==> config.mk <==
export PLATFORM = ihp-sg13g2
export DESIGN_NAME = pc_gen_flat
export DESIGN_NICKNAME = d
export VERILOG_FILES = /design/src/rtl/pc_gen_if.sv /design/src/rtl/pc_gen.sv /design/src/flat_wrapper.sv
export SDC_FILE = /design/constraint.sdc
export NUM_CORES = 1
export LEC_CHECK = 0
export BUFFER_PORTS_ARGS = -buffer_cell sg13g2_buf_4
export CORE_MARGIN = 35
export CORE_UTILIZATION = 53
export CTS_CLUSTER_DIAMETER = 100
export DETAILED_ROUTE_END_ITERATION = 10
export PLACE_DENSITY = 0.91
export SETUP_SLACK_MARGIN = 0.5
export SYNTH_ARGS = -nofsm -noshare
export SYNTH_HDL_FRONTEND = slang
export SYNTH_SLANG_ARGS = --single-unit
==> constraint.sdc <==
create_clock -name clk -period 2.6 [get_ports clk]
set_clock_uncertainty 0.05 [all_clocks]
set_input_delay 0.39 -clock clk [delete_from_list [all_inputs] [get_ports clk]]
set_output_delay 0.39 -clock clk [all_outputs]
set_load 0.02 [all_outputs]
==> src/rtl/pc_gen_if.sv <==
// Fetch-PC generator bus: D-stage control op and M-stage redirects in, F-stage PC and status out.
interface pc_gen_if #(
  parameter int unsigned WIDTH = 32
);
  logic             stall_i;
  logic [2:0]       br_sel_i;
  logic [31:0]      instr_d_i;
  logic [WIDTH-1:0] pc_d_i;
  logic [WIDTH-1:0] rs_val_i;
  logic [WIDTH-1:0] rt_val_i;
  logic             exc_req_i;
  logic             eret_req_i;
  logic [WIDTH-1:0] epc_i;
  logic [WIDTH-1:0] pc_f_o;
  logic             bd_f_o;
  logic             adel_f_o;
  logic             taken_d_o;

  // Pipeline side: drives control and operands, observes the fetch PC.
  modport master (
    output stall_i, br_sel_i, instr_d_i, pc_d_i, rs_val_i, rt_val_i,
           exc_req_i, eret_req_i, epc_i,
    input  pc_f_o, bd_f_o, adel_f_o, taken_d_o
  );

  // PC generator side.
  modport slave (
    input  stall_i, br_sel_i, instr_d_i, pc_d_i, rs_val_i, rt_val_i,
           exc_req_i, eret_req_i, epc_i,
    output pc_f_o, bd_f_o, adel_f_o, taken_d_o
  );
endinterface

==> src/rtl/pc_gen.sv <==
// Fetch-PC generator: holds the F-stage PC, resolves D-stage branches/jumps
// (delayed-branch semantics) and applies M-stage exception/eret redirects.
module pc_gen #(
  parameter int unsigned     WIDTH      = 32,
  parameter logic [WIDTH-1:0] RESET_PC   = WIDTH'(32'h0000_3000),
  parameter logic [WIDTH-1:0] EXC_VECTOR = WIDTH'(32'h0000_4180),
  parameter logic [WIDTH-1:0] IMEM_BASE  = WIDTH'(32'h0000_3000),
  parameter int unsigned     IMEM_BYTES = 16384
) (
  input logic       clk,
  input logic       reset,
  pc_gen_if.slave   bus
);

  localparam int unsigned EXT_W = WIDTH - 18;
  localparam logic [WIDTH:0] WIN_LO = (WIDTH+1)'(IMEM_BASE);
  localparam logic [WIDTH:0] WIN_HI = WIN_LO + (WIDTH+1)'(IMEM_BYTES);

  localparam logic [2:0] OP_SEQ  = 3'd0;
  localparam logic [2:0] OP_BEQ  = 3'd1;
  localparam logic [2:0] OP_BNE  = 3'd2;
  localparam logic [2:0] OP_BLEZ = 3'd3;
  localparam logic [2:0] OP_BGTZ = 3'd4;
  localparam logic [2:0] OP_BLTZ = 3'd5;
  localparam logic [2:0] OP_J    = 3'd6;
  localparam logic [2:0] OP_JR   = 3'd7;

  logic [WIDTH-1:0] pc_q;
  logic             bd_q;
  logic             adel_q;

  logic [WIDTH-1:0] pc_nxt;
  logic             bd_nxt;
  logic             adel_nxt;

  logic [WIDTH-1:0] link;
  logic [WIDTH-1:0] br_off;
  logic [WIDTH-1:0] br_tgt;
  logic [WIDTH-1:0] j_tgt;
  logic [WIDTH-1:0] target;
  logic             taken;
  logic             rs_zero;
  logic             rs_neg;
  logic             unused_instr;

  assign unused_instr = ^bus.instr_d_i[31:26];

  // Candidate control-transfer targets relative to the D-stage PC.
  assign link   = bus.pc_d_i + WIDTH'(4);
  assign br_off = {{EXT_W{bus.instr_d_i[15]}}, bus.instr_d_i[15:0], 2'b00};
  assign br_tgt = link + br_off;
  assign j_tgt  = {link[WIDTH-1:28], bus.instr_d_i[25:0], 2'b00};

  assign rs_zero = (bus.rs_val_i == '0);
  assign rs_neg  = bus.rs_val_i[WIDTH-1];

  // Branch condition evaluation and target select for the D-stage op.
  always_comb begin
    taken  = 1'b0;
    target = br_tgt;
    case (bus.br_sel_i)
      OP_SEQ:  taken = 1'b0;
      OP_BEQ:  taken = (bus.rs_val_i == bus.rt_val_i);
      OP_BNE:  taken = (bus.rs_val_i != bus.rt_val_i);
      OP_BLEZ: taken = rs_neg || rs_zero;
      OP_BGTZ: taken = !rs_neg && !rs_zero;
      OP_BLTZ: taken = rs_neg;
      OP_J: begin
        taken  = 1'b1;
        target = j_tgt;
      end
      OP_JR: begin
        taken  = 1'b1;
        target = bus.rs_val_i;
      end
      default: taken = 1'b0;
    endcase
  end

  assign bus.taken_d_o = taken;

  // Next fetch PC by priority: exc, eret, stall hold, taken target, sequential.
  always_comb begin
    pc_nxt   = pc_q;
    bd_nxt   = bd_q;
    adel_nxt = adel_q;
    if (bus.exc_req_i) begin
      pc_nxt = EXC_VECTOR;
      bd_nxt = 1'b0;
    end else if (bus.eret_req_i) begin
      pc_nxt = bus.epc_i;
      bd_nxt = 1'b0;
    end else if (!bus.stall_i) begin
      pc_nxt = taken ? target : (pc_q + WIDTH'(4));
      bd_nxt = (bus.br_sel_i != OP_SEQ);
    end
    if (bus.exc_req_i || bus.eret_req_i || !bus.stall_i) begin
      adel_nxt = (pc_nxt[1:0] != 2'b00) ||
                 ({1'b0, pc_nxt} < WIN_LO) ||
                 ({1'b0, pc_nxt} >= WIN_HI);
    end
  end

  // F-stage PC and per-fetch status registers.
  always_ff @(posedge clk) begin
    if (!reset) begin
      pc_q   <= RESET_PC;
      bd_q   <= 1'b0;
      adel_q <= 1'b0;
    end else begin
      pc_q   <= pc_nxt;
      bd_q   <= bd_nxt;
      adel_q <= adel_nxt;
    end
  end

  assign bus.pc_f_o   = pc_q;
  assign bus.bd_f_o   = bd_q;
  assign bus.adel_f_o = adel_q;

endmodule

==> src/flat_wrapper.sv <==
// flat-port wrapper written by rule: the top's interface ports become plain ports
module pc_gen_flat 
#(
  parameter int unsigned     WIDTH      = 32,
  parameter logic [WIDTH-1:0] RESET_PC   = WIDTH'(32'h0000_3000),
  parameter logic [WIDTH-1:0] EXC_VECTOR = WIDTH'(32'h0000_4180),
  parameter logic [WIDTH-1:0] IMEM_BASE  = WIDTH'(32'h0000_3000),
  parameter int unsigned     IMEM_BYTES = 16384
)
  (clk, reset, bus_stall_i, bus_br_sel_i, bus_instr_d_i, bus_pc_d_i, bus_rs_val_i, bus_rt_val_i, bus_exc_req_i, bus_eret_req_i, bus_epc_i, bus_pc_f_o, bus_bd_f_o, bus_adel_f_o, bus_taken_d_o);
  pc_gen_if #(.WIDTH(WIDTH)) bus_i ();
  input logic clk;
  input logic reset;
  input wire logic [$bits(bus_i.stall_i)-1:0] bus_stall_i;
  input wire logic [$bits(bus_i.br_sel_i)-1:0] bus_br_sel_i;
  input wire logic [$bits(bus_i.instr_d_i)-1:0] bus_instr_d_i;
  input wire logic [$bits(bus_i.pc_d_i)-1:0] bus_pc_d_i;
  input wire logic [$bits(bus_i.rs_val_i)-1:0] bus_rs_val_i;
  input wire logic [$bits(bus_i.rt_val_i)-1:0] bus_rt_val_i;
  input wire logic [$bits(bus_i.exc_req_i)-1:0] bus_exc_req_i;
  input wire logic [$bits(bus_i.eret_req_i)-1:0] bus_eret_req_i;
  input wire logic [$bits(bus_i.epc_i)-1:0] bus_epc_i;
  output wire logic [$bits(bus_i.pc_f_o)-1:0] bus_pc_f_o;
  output wire logic [$bits(bus_i.bd_f_o)-1:0] bus_bd_f_o;
  output wire logic [$bits(bus_i.adel_f_o)-1:0] bus_adel_f_o;
  output wire logic [$bits(bus_i.taken_d_o)-1:0] bus_taken_d_o;
  assign bus_i.stall_i = bus_stall_i;
  assign bus_i.br_sel_i = bus_br_sel_i;
  assign bus_i.instr_d_i = bus_instr_d_i;
  assign bus_i.pc_d_i = bus_pc_d_i;
  assign bus_i.rs_val_i = bus_rs_val_i;
  assign bus_i.rt_val_i = bus_rt_val_i;
  assign bus_i.exc_req_i = bus_exc_req_i;
  assign bus_i.eret_req_i = bus_eret_req_i;
  assign bus_i.epc_i = bus_epc_i;
  assign bus_pc_f_o = bus_i.pc_f_o;
  assign bus_bd_f_o = bus_i.bd_f_o;
  assign bus_adel_f_o = bus_i.adel_f_o;
  assign bus_taken_d_o = bus_i.taken_d_o;
  pc_gen #(.WIDTH(WIDTH), .RESET_PC(RESET_PC), .EXC_VECTOR(EXC_VECTOR), .IMEM_BASE(IMEM_BASE), .IMEM_BYTES(IMEM_BYTES)) u_core (.clk(clk), .reset(reset), .bus(bus_i));
endmodule
==> impl_metrics.json, run 1 <==
{
  "status": "complete, but fails checks",
  "failed_checks": "setup timing",
  "dr_wl_metal3_um": 25900,
  "relSlewSlack_pct": 80.1,
  "whs_ns": 0.293,
  "place_congestion": 0.624,
  "fanout_violations": 0,
  "drive_gt1_share_pct": 22.2,
  "path_cells": "buf_16 -> and4_2 -> buf_8 -> nand4_1 -> a221oi_1 -> buf_1 -> a21o_2 -> o21ai_1 -> a221oi_1 -> and2_2 -> buf_1 -> nand4_1 -> xnor2_1 -> a21oi_2 -> nor4_2 -> and4_1 -> a21oi_2",
  "yosysTopAreaCellShare_pct": 12.5,
  "cts_max_level": 3,
  "postCtsHoldBufs": 0,
  "syn_inst": 1208,
  "dp_hpwl_um": 42600,
  "synth_top_cell_by_area": "dfrbpq_1",
  "taps": 0,
  "yosysWarningCount": 1,
  "antenna_found_initial": 0,
  "power_leakage_uw": 0.488,
  "cts_buffer_depth": 2,
  "end_kind": "register",
  "grt_max_degree": 9,
  "grt_pass1_wl_um": 86400,
  "setup_tns_ns": -5.96,
  "synth_seq_area_share_pct": 12.5,
  "via_per_inst": 8.02,
  "die-area_mm2": 0.0523,
  "fin_nets": 1943,
  "slew_viol_final": 0,
  "clk_pin_slew_ns": 0.03,
  "grt.total_usage_pct": 14.5,
  "antenna_cells": 0,
  "worst_pin_slew_ns": 0.499,
  "cp.arrival_ns": 3.34,
  "min_from": "u_core.bus.bd_f_o$_SDFFE_PP0N_",
  "rsz0062_at_grt": "yes",
  "start_kind": "primary input",
  "drc": 0,
  "synth.area.top_cells": "dfrbpq_1, o21ai_1, nand2_1, a21oi_1, nor2_1",
  "start_util_pct": 54.4,
  "cp_max_fo": 6,
  "clock_latency_ns": 0.18,
  "synthDistinctLibCells": 35,
  "root_buffer": "buf_8",
  "fp.coreArea_mm2": 0.0245,
  "slowest_delay_ns": 0.37,
  "drv_cap": 0,
  "cts_buffers": 9,
  "wirelength_um": 71600,
  "synth_most_common_cell": "o21ai_1",
  "setup_ws_ns": -0.735,
  "ys_seq_elements": 34,
  "min_path_type": "reg -> reg",
  "period_needed_ns": 3.33,
  "fillers": 799,
  "vias": 14300,
  "synth-main-ff-cell": "dfrbpq_1",
  "areaGrowthSynthToFinish_pct": 51.2,
  "setup_viol": 22,
  "vdd.ir_drop.worst_v": 0.00291,
  "wire_per_inst_um": 40.3,
  "cp-startpoint": "bus_pc_d_i[7]",
  "cpMaxStageDelayCell": "a221oi_1",
  "grt_overflow": 0,
  "placementRows": 41,
  "syn-cell-area_mm2": 0.0133,
  "die_x_um": 229,
  "r2r_start": "u_core.bus.pc_f_o[3]$_SDFF_PN0_",
  "dr.pass1.iters": 6,
  "crit_required_ns": 2.61,
  "cts_tree": "done",
  "die_y_um": 229,
  "postSynthAreaPerCell_um2": 11.1,
  "cts_sinks": 34,
  "wl_metal2_um": 24600,
  "post-place-ws_ns": -0.244,
  "pwr_density_cell_mw_per_mm2": 125,
  "hold_viol_final": 0,
  "critical_path_class": "in -> reg",
  "boundaryPins": 203,
  "drt_iter0_drc": 2539,
  "ys_top_cells_by_count": "o21ai_1, nand2_1, nor2_1",
  "period_share_pct": 128,
  "wl_metal4_um": 19800,
  "fmax_mhz": 300,
  "portBuffers": 196,
  "grt_pass1_vias": 11600,
  "ant_nets": 0
}
[placed cells by master, fill, tap and decap left out, types with 4 or more instances in the layout]
master and instances:
buf_1 353, buf_4 195, o21ai_1 117, nand2_1 103, nor2_1 89, inv_1 64
nand3_1 62, a21oi_1 60, buf_2 55, nor3_1 48, a221oi_1 48, xnor2_1 46
xor2_1 43, and2_1 43, a22oi_1 36, buf_8 36, dfrbpq_1 34, tiehi 34
nand4_1 33, nand2b_1 26, a21oi_2 26, mux2_1 25, nor4_1 20, nor4_2 18
or2_1 18, nor2_2 15, nand3b_1 15, a21o_1 15, and4_1 13, nor3_2 12
and3_1 12, nor2b_1 11, buf_16 10, or4_1 9, nand2_2 9, or3_1 7
mux2_2 4
[layout make-up]
class                      instances  area (um2)  area share (%)
inverter                          60         330            1.64
clock buffer                       9         212            1.05
clock inverter                     6        32.7           0.162
tie                               34         247            1.22
multi-input combinational        996       10700            53.1
sequential                        34        1670            8.25
timing repair buffer             640        6980            34.6
[through the flow]
stage / cell area [um2] / cells / power (uW) / utilization (%)
after floorplan: 13800 / 1241 / 1300 / -
after global placement: 17900 / 1635 / 1680 / 73.0
after detailed placement: 17900 / 1635 / 1720 / 73.0
after CTS: 19300 / 1720 / 2220 / 78.5
after global routing: 20200 / 1779 / 2550 / 82.2
final: 20200 / 1779 / 2510 / 82.2
[kinds of logic (layout without fill, tap and decap cells)]
| family | Yosys count | after routing | share of synthesized area [%] |
|---|---|---|---|
| mux | 29 | 29 | 3.94 |
| xor+xnor | 89 | 89 | 9.68 |
| buf+inv | 177 | 715 | 10.4 |
| compound gates | 303 | 303 | 23.5 |
| other cells | 1 | 34 | 0.0544 |
| simple gates | 575 | 575 | 39.9 |
| flops | 34 | 34 | 12.5 |
[timing repair]
action	in CTS	in global routing
pin swaps	92	70
gates resized for setup	85	80
gates cloned	0	0
endpoints found under the setup margin	31	34
setup buffers	70	59
[state kept, by name, summed over array words and instances (netlist names)]
signal,cells
u_core.bus.adel_f_o,1
u_core.bus.bd_f_o,1
u_core.bus.pc_f_o,32
[path summary, 6_finish.rpt]
path	to	slack, ns	depth (start not counted)
max reg2reg	u_core.bus.adel_f_o$_SDFFE_PN0P_	-0.26	14
min	u_core.bus.bd_f_o$_SDFFE_PP0N_	0.29	2
max	u_core.bus.adel_f_o$_SDFFE_PN0P_	-0.73	17
min reg2reg	u_core.bus.bd_f_o$_SDFFE_PP0N_	0.29	2
[critical path: cells and delay by family]
kind | cells | cell delay, ns
xor gates and xnor gates | 1 | 0.20
buffers and inverters | 4 | 0.42
AOI/OAI and AO/OA | 6 | 1.18
and+or+nand+nor | 6 | 1.14
[where the power goes]
part | internal, uW | switching, uW
Combinational | 568 | 737
Sequential | 740 | 27.4
Clock | 261 | 180
Total | 1570 | 945
[metal layers]
layer / share of wire, % / GRT usage [%]
Metal5: 1.9 / 0
Metal4: 28 / 5.93
Metal3: 36 / 19.8
Metal2: 34 / 34.6
No activity file was read; power rests on OpenSTA's default activity.
==> run 2: changes to the inputs <==
Settings changed: CELL_PAD_IN_SITES_DETAIL_PLACEMENT set to 1, CELL_PAD_IN_SITES_GLOBAL_PLACEMENT set to 1, CORE_UTILIZATION 53 to 38.
==> impl_metrics.json, run 2 (same netlist as run 1, synthesis figures left out) <==
{
  "largest_reg_flops": 32,
  "fin_nets": 2011,
  "cpLargestDelayFamily": "compound AO/OA/AOI/OAI gates",
  "die_x_um": 257,
  "cts_buffers": 9,
  "antenna_found_initial": 0,
  "pwr_density_cell_mw_per_mm2": 126,
  "clk_pin_slew_ns": 0.03,
  "grt.total_usage_pct": 14.9,
  "setup_ws_ns": -0.597,
  "via_per_inst": 8.00,
  "layout_common_cells": "buf_1, buf_4, o21ai_1",
  "cts_max_level": 3,
  "cts_sinks": 34,
  "power.total_uw": 2660,
  "setup_viol": 27,
  "grt_overflow": 0,
  "relSlewSlack_pct": 80.4,
  "taps": 0,
  "rsz0062_at_grt": "yes",
  "portBuffers": 196,
  "failed_checks": "setup timing",
  "root_buffer": "buf_8",
  "die_y_um": 257,
  "slowest_delay_ns": 0.31,
  "cts_tree": "done",
  "drive_gt1_share_pct": 24.6,
  "cts_buffer_depth": 2,
  "cp_max_fo": 5,
  "wire_per_inst_um": 48.1,
  "die-area_mm2": 0.0663,
  "period_needed_ns": 3.20,
  "path_cells": "buf_16 -> and4_2 -> buf_8 -> buf_1 -> buf_1 -> nand3_1 -> nand2_1 -> a22oi_1 -> buf_2 -> a221oi_1 -> o21ai_1 -> buf_4 -> buf_1 -> o21ai_1 -> nand4_1 -> a221oi_1 -> o21ai_1 -> nor4_2 -> and4_1 -> a21oi_2",
  "ant_nets": 0,
  "cp.arrival_ns": 3.21,
  "status": "complete, but fails checks",
  "wirelength_um": 88800,
  "start_util_pct": 39.3,
  "dp_hpwl_um": 53400,
  "grt_max_degree": 9,
  "areaGrowthSynthToFinish_pct": 58.6,
  "vias": 14800,
  "hold_viol_final": 0,
  "fp.coreArea_mm2": 0.0340,
  "grt_pass1_vias": 12900,
  "fmax_mhz": 313,
  "antenna_cells": 0,
  "worst_pin_slew_ns": 0.492,
  "grt_pass1_wl_um": 110000,
  "drt_iter0_drc": 2031,
  "drc": 0,
  "post-place-ws_ns": -0.453,
  "worst-path-buf-inv": 7,
  "place_congestion": 0.596,
  "multiInputGateArea_mm2": 0.0109,
  "setup_tns_ns": -7.86,
  "slew_viol_final": 0,
  "crit_required_ns": 2.61,
  "fillers": 2625,
  "critical_path_class": "in -> reg",
  "power_leakage_uw": 0.701,
  "final_common_cell": "buf_1",
  "fanout_violations": 0,
  "dr.pass1.iters": 5,
  "cpMaxStageDelayCell": "a221oi_1",
  "start_kind": "primary input",
  "period_share_pct": 123,
  "drv_cap": 0,
  "end_kind": "register",
  "clock_latency_ns": 0.18,
  "placementRows": 48,
  "vdd.ir_drop.worst_v": 0.00291,
  "min_path_type": "reg -> reg",
  "seq_area_mm2": 0.00167,
  "boundaryPins": 203
}
## run 2: where the power goes
part	total [uW]	internal [uW]	switching [uW]
Sequential	771	740	31.4
Combinational	1440	623	815
Clock	449	261	188
## run 2: worst paths after layout
path / startpoint / to / slack, ns / cells past startpoint
max: bus_pc_d_i[5] / u_core.bus.adel_f_o$_SDFFE_PN0P_ / -0.60 / 20
min: u_core.bus.bd_f_o$_SDFFE_PP0N_ / u_core.bus.bd_f_o$_SDFFE_PP0N_ / 0.33 / 2
max reg2reg: u_core.bus.pc_f_o[2]$_SDFF_PN0_ / u_core.bus.adel_f_o$_SDFFE_PN0P_ / -0.41 / 14
min reg2reg: u_core.bus.bd_f_o$_SDFFE_PP0N_ / u_core.bus.bd_f_o$_SDFFE_PP0N_ / 0.33 / 2
## run 2: timing repair
action                     CTS  global route
pin swaps                  111            80
setup buffers               93            64
resized for setup          136            82
hold buffers                 0             0
setup endpoints to repair   33            34
## run 2: routing by layer
metal / global-route usage (%) / wire, um / vias to the layer above
Metal1: - / - / 5579
Metal2: 36.1 / 35100 / 7017
Metal3: 20.0 / 33200 / 2094
Metal4: 5.64 / 20100 / 82
Metal5: 0 / 392 / -
## run 2: layout make-up
class                   instances  area share (%)
clock inverters                 6           0.154
flip-flops and latches         34            7.87
tie cells                      34            1.17
multi-input cells             996            51.3
inverters                      60            1.62
repair buffers                708            36.9
clock buffers                   9            1.00
## run 2: worst min-delay path: cells and delay by family, from the launching register on
family	cells	cell delay, ns
flops	1	0.20
buf+inv	1	0.07
compound gates	1	0.08
## run 2: stage by stage
stage	hold WS [ns]	instance area, um2	instances	util [%]
after floorplan	0.288	13800	1241	-
after detailed placement	0.262	18200	1675	53.7
after global routing	0.329	21200	1847	62.3
after global placement	0.247	18200	1675	53.7
after CTS	0.271	20200	1783	59.4
final	0.333	21200	1847	62.3
==> run 3: changes to the inputs <==
Settings changed: CORE_UTILIZATION 38 to 42, PLACE_DENSITY 0.91 to 0.95.
Clock period 2.6 ns to 3.2 ns, I/O delays scaled along.
==> impl_metrics.json, run 3 (same netlist as run 1, synthesis figures left out) <==
{
  "cp-startpoint": "bus_pc_d_i[4]",
  "via_per_inst": 7.73,
  "power_leakage_uw": 0.740,
  "cpMaxStageDelayCell": "or3_1",
  "setup_tns_ns": 0,
  "hold_viol_final": 0,
  "pwr_density_cell_mw_per_mm2": 104,
  "grt_pass1_vias": 10400,
  "vias": 12000,
  "worst_pin_slew_ns": 0.378,
  "status": "finished clean",
  "ant_nets": 0,
  "cts_sinks": 34,
  "clk_pin_slew_ns": 0.03,
  "period_share_pct": 93.7,
  "grt.total_usage_pct": 11.1,
  "die-area_mm2": 0.0616,
  "place_congestion": 0.581,
  "slowest_delay_ns": 0.21,
  "dpl_cell_area_mm2": 0.0163,
  "boundaryPins": 203,
  "start_util_pct": 43.1,
  "antenna_found_initial": 0,
  "cts_buffers": 9,
  "crit_required_ns": 3.21,
  "slew_viol_final": 0,
  "grt_pass1_wl_um": 78500,
  "vdd.ir_drop.worst_v": 0.00211,
  "die_y_um": 248,
  "r2r_slack_ns": 0.47,
  "end_kind": "register",
  "crit_path_frequent_cell": "buf_1",
  "drv_cap": 0,
  "fin_nets": 1715,
  "cts_buffer_depth": 2,
  "fillers": 2397,
  "layout_common_cells": "buf_4, buf_1, o21ai_1",
  "relSlewSlack_pct": 84.9,
  "grt_overflow": 0,
  "postCtsHoldBufs": 0,
  "placementRows": 46,
  "cp_max_fo": 7,
  "cts_tree": "done",
  "start_kind": "primary input",
  "drt_iter0_drc": 1277,
  "dp_hpwl_um": 44800,
  "areaGrowthSynthToFinish_pct": 32.6,
  "cts_max_level": 3,
  "dr.pass1.iters": 5,
  "rsz0062_at_grt": "yes",
  "root_buffer": "buf_8",
  "r2r_start": "u_core.bus.pc_f_o[2]$_SDFF_PN0_",
  "wirelength_um": 64000,
  "setup_viol": 0,
  "final_cell_area_mm2": 0.0177,
  "fp.coreArea_mm2": 0.0310,
  "antenna_cells": 0,
  "crit_end": "u_core.bus.adel_f_o$_SDFFE_PN0P_",
  "drc": 0,
  "drive_gt1_share_pct": 19.3,
  "path_cells": "buf_16 -> nand3_1 -> buf_1 -> buf_1 -> nor4_2 -> nor4_2 -> buf_1 -> nand3_1 -> nand3_1 -> buf_1 -> or3_1 -> o21ai_1 -> nand2_2 -> xnor2_1 -> o21ai_1 -> nor4_2 -> and4_1 -> a21oi_1",
  "cp.arrival_ns": 3.01,
  "min_path_type": "reg -> reg",
  "taps": 0,
  "period_needed_ns": 3.00,
  "power.total_uw": 1840,
  "fmax_mhz": 334,
  "critical_path_class": "in -> reg",
  "final_common_cell": "buf_4",
  "fanout_violations": 0,
  "portBuffers": 196,
  "wire_per_inst_um": 41.3,
  "clock_latency_ns": 0.18,
  "r2r_end": "u_core.bus.adel_f_o$_SDFFE_PN0P_",
  "largest_reg_flops": 32,
  "rr_worst_depth": 14,
  "grt_max_degree": 9,
  "die_x_um": 248
}
[run 3: cell types whose count changed in the layout (fill, tap and decap cells not counted), moves of 14 or more]
cell / delta
buf_1: -206
nor2_2: -16
buf_8: -17
nor2_1: +16
buf_16: -14
a21oi_1: +16
buf_2: -55
a21oi_2: -16
[run 3: worst min path at each step]
stage	start	to	cells past startpoint
floorplan	u_core.bus.bd_f_o$_SDFFE_PP0N_	u_core.bus.bd_f_o$_SDFFE_PP0N_	2
global placement	u_core.bus.bd_f_o$_SDFFE_PP0N_	u_core.bus.bd_f_o$_SDFFE_PP0N_	2
detailed placement	u_core.bus.bd_f_o$_SDFFE_PP0N_	u_core.bus.bd_f_o$_SDFFE_PP0N_	2
CTS	u_core.bus.bd_f_o$_SDFFE_PP0N_	u_core.bus.bd_f_o$_SDFFE_PP0N_	2
global route	u_core.bus.bd_f_o$_SDFFE_PP0N_	u_core.bus.bd_f_o$_SDFFE_PP0N_	2
finish	u_core.bus.bd_f_o$_SDFFE_PP0N_	u_core.bus.bd_f_o$_SDFFE_PP0N_	2
[run 3: cell type report]
cell class / count / area (um2) / share of cell area [%]
Clock buffer: 9 / 212 / 1.20
Clock inverter: 6 / 32.7 / 0.185
Inverter: 60 / 328 / 1.86
Multi-Input combinational cell: 996 / 10500 / 59.2
Sequential cell: 34 / 1670 / 9.41
Tie cell: 34 / 247 / 1.39
Timing Repair Buffer: 412 / 4720 / 26.7
[run 3: routing by layer]
metal   wire (um)  vias up  track usage (%)
Metal5        263        -                0
Metal4       9820       37            0.838
Metal3      26000     1195             17.4
Metal2      27900     5780             27.4
Metal1          -     4972                -
[run 3: where the power goes]
part | total (uW) | internal, uW | switching [uW]
clock | 358 | 212 | 145
combinational | 854 | 358 | 496
sequential | 623 | 601 | 21.8
[run 3: per-stage QoR]
step,utilization [%],cells,setup WS [ns],hold slack (ns)
2_1_floorplan,-,1241,0.505,0.288
3_3_place_gp,52.5,1439,0.180,0.248
3_5_place_dp,52.5,1439,0.0596,0.275
4_1_cts,54.9,1499,0.475,0.285
5_1_grt,57.1,1551,0.0694,0.295
6_report,57.1,1551,0.202,0.300
[run 3: timing repair]
| item | 4_1_cts | 5_1_grt |
|---|---|---|
| setup buffers | 45 | 52 |
| pin swaps | 35 | 75 |
| resized for setup | 29 | 45 |
| setup endpoints to repair | 8 | 16 |
[run 3: worst max-delay path, delay by kind of cell]
kind / cells / cell delay (ns)
buffers and inverters: 5 / 0.49
XOR/XNOR: 1 / 0.19
AND/OR/NAND/NOR: 9 / 1.43
AO/OA/AOI/OAI: 3 / 0.39
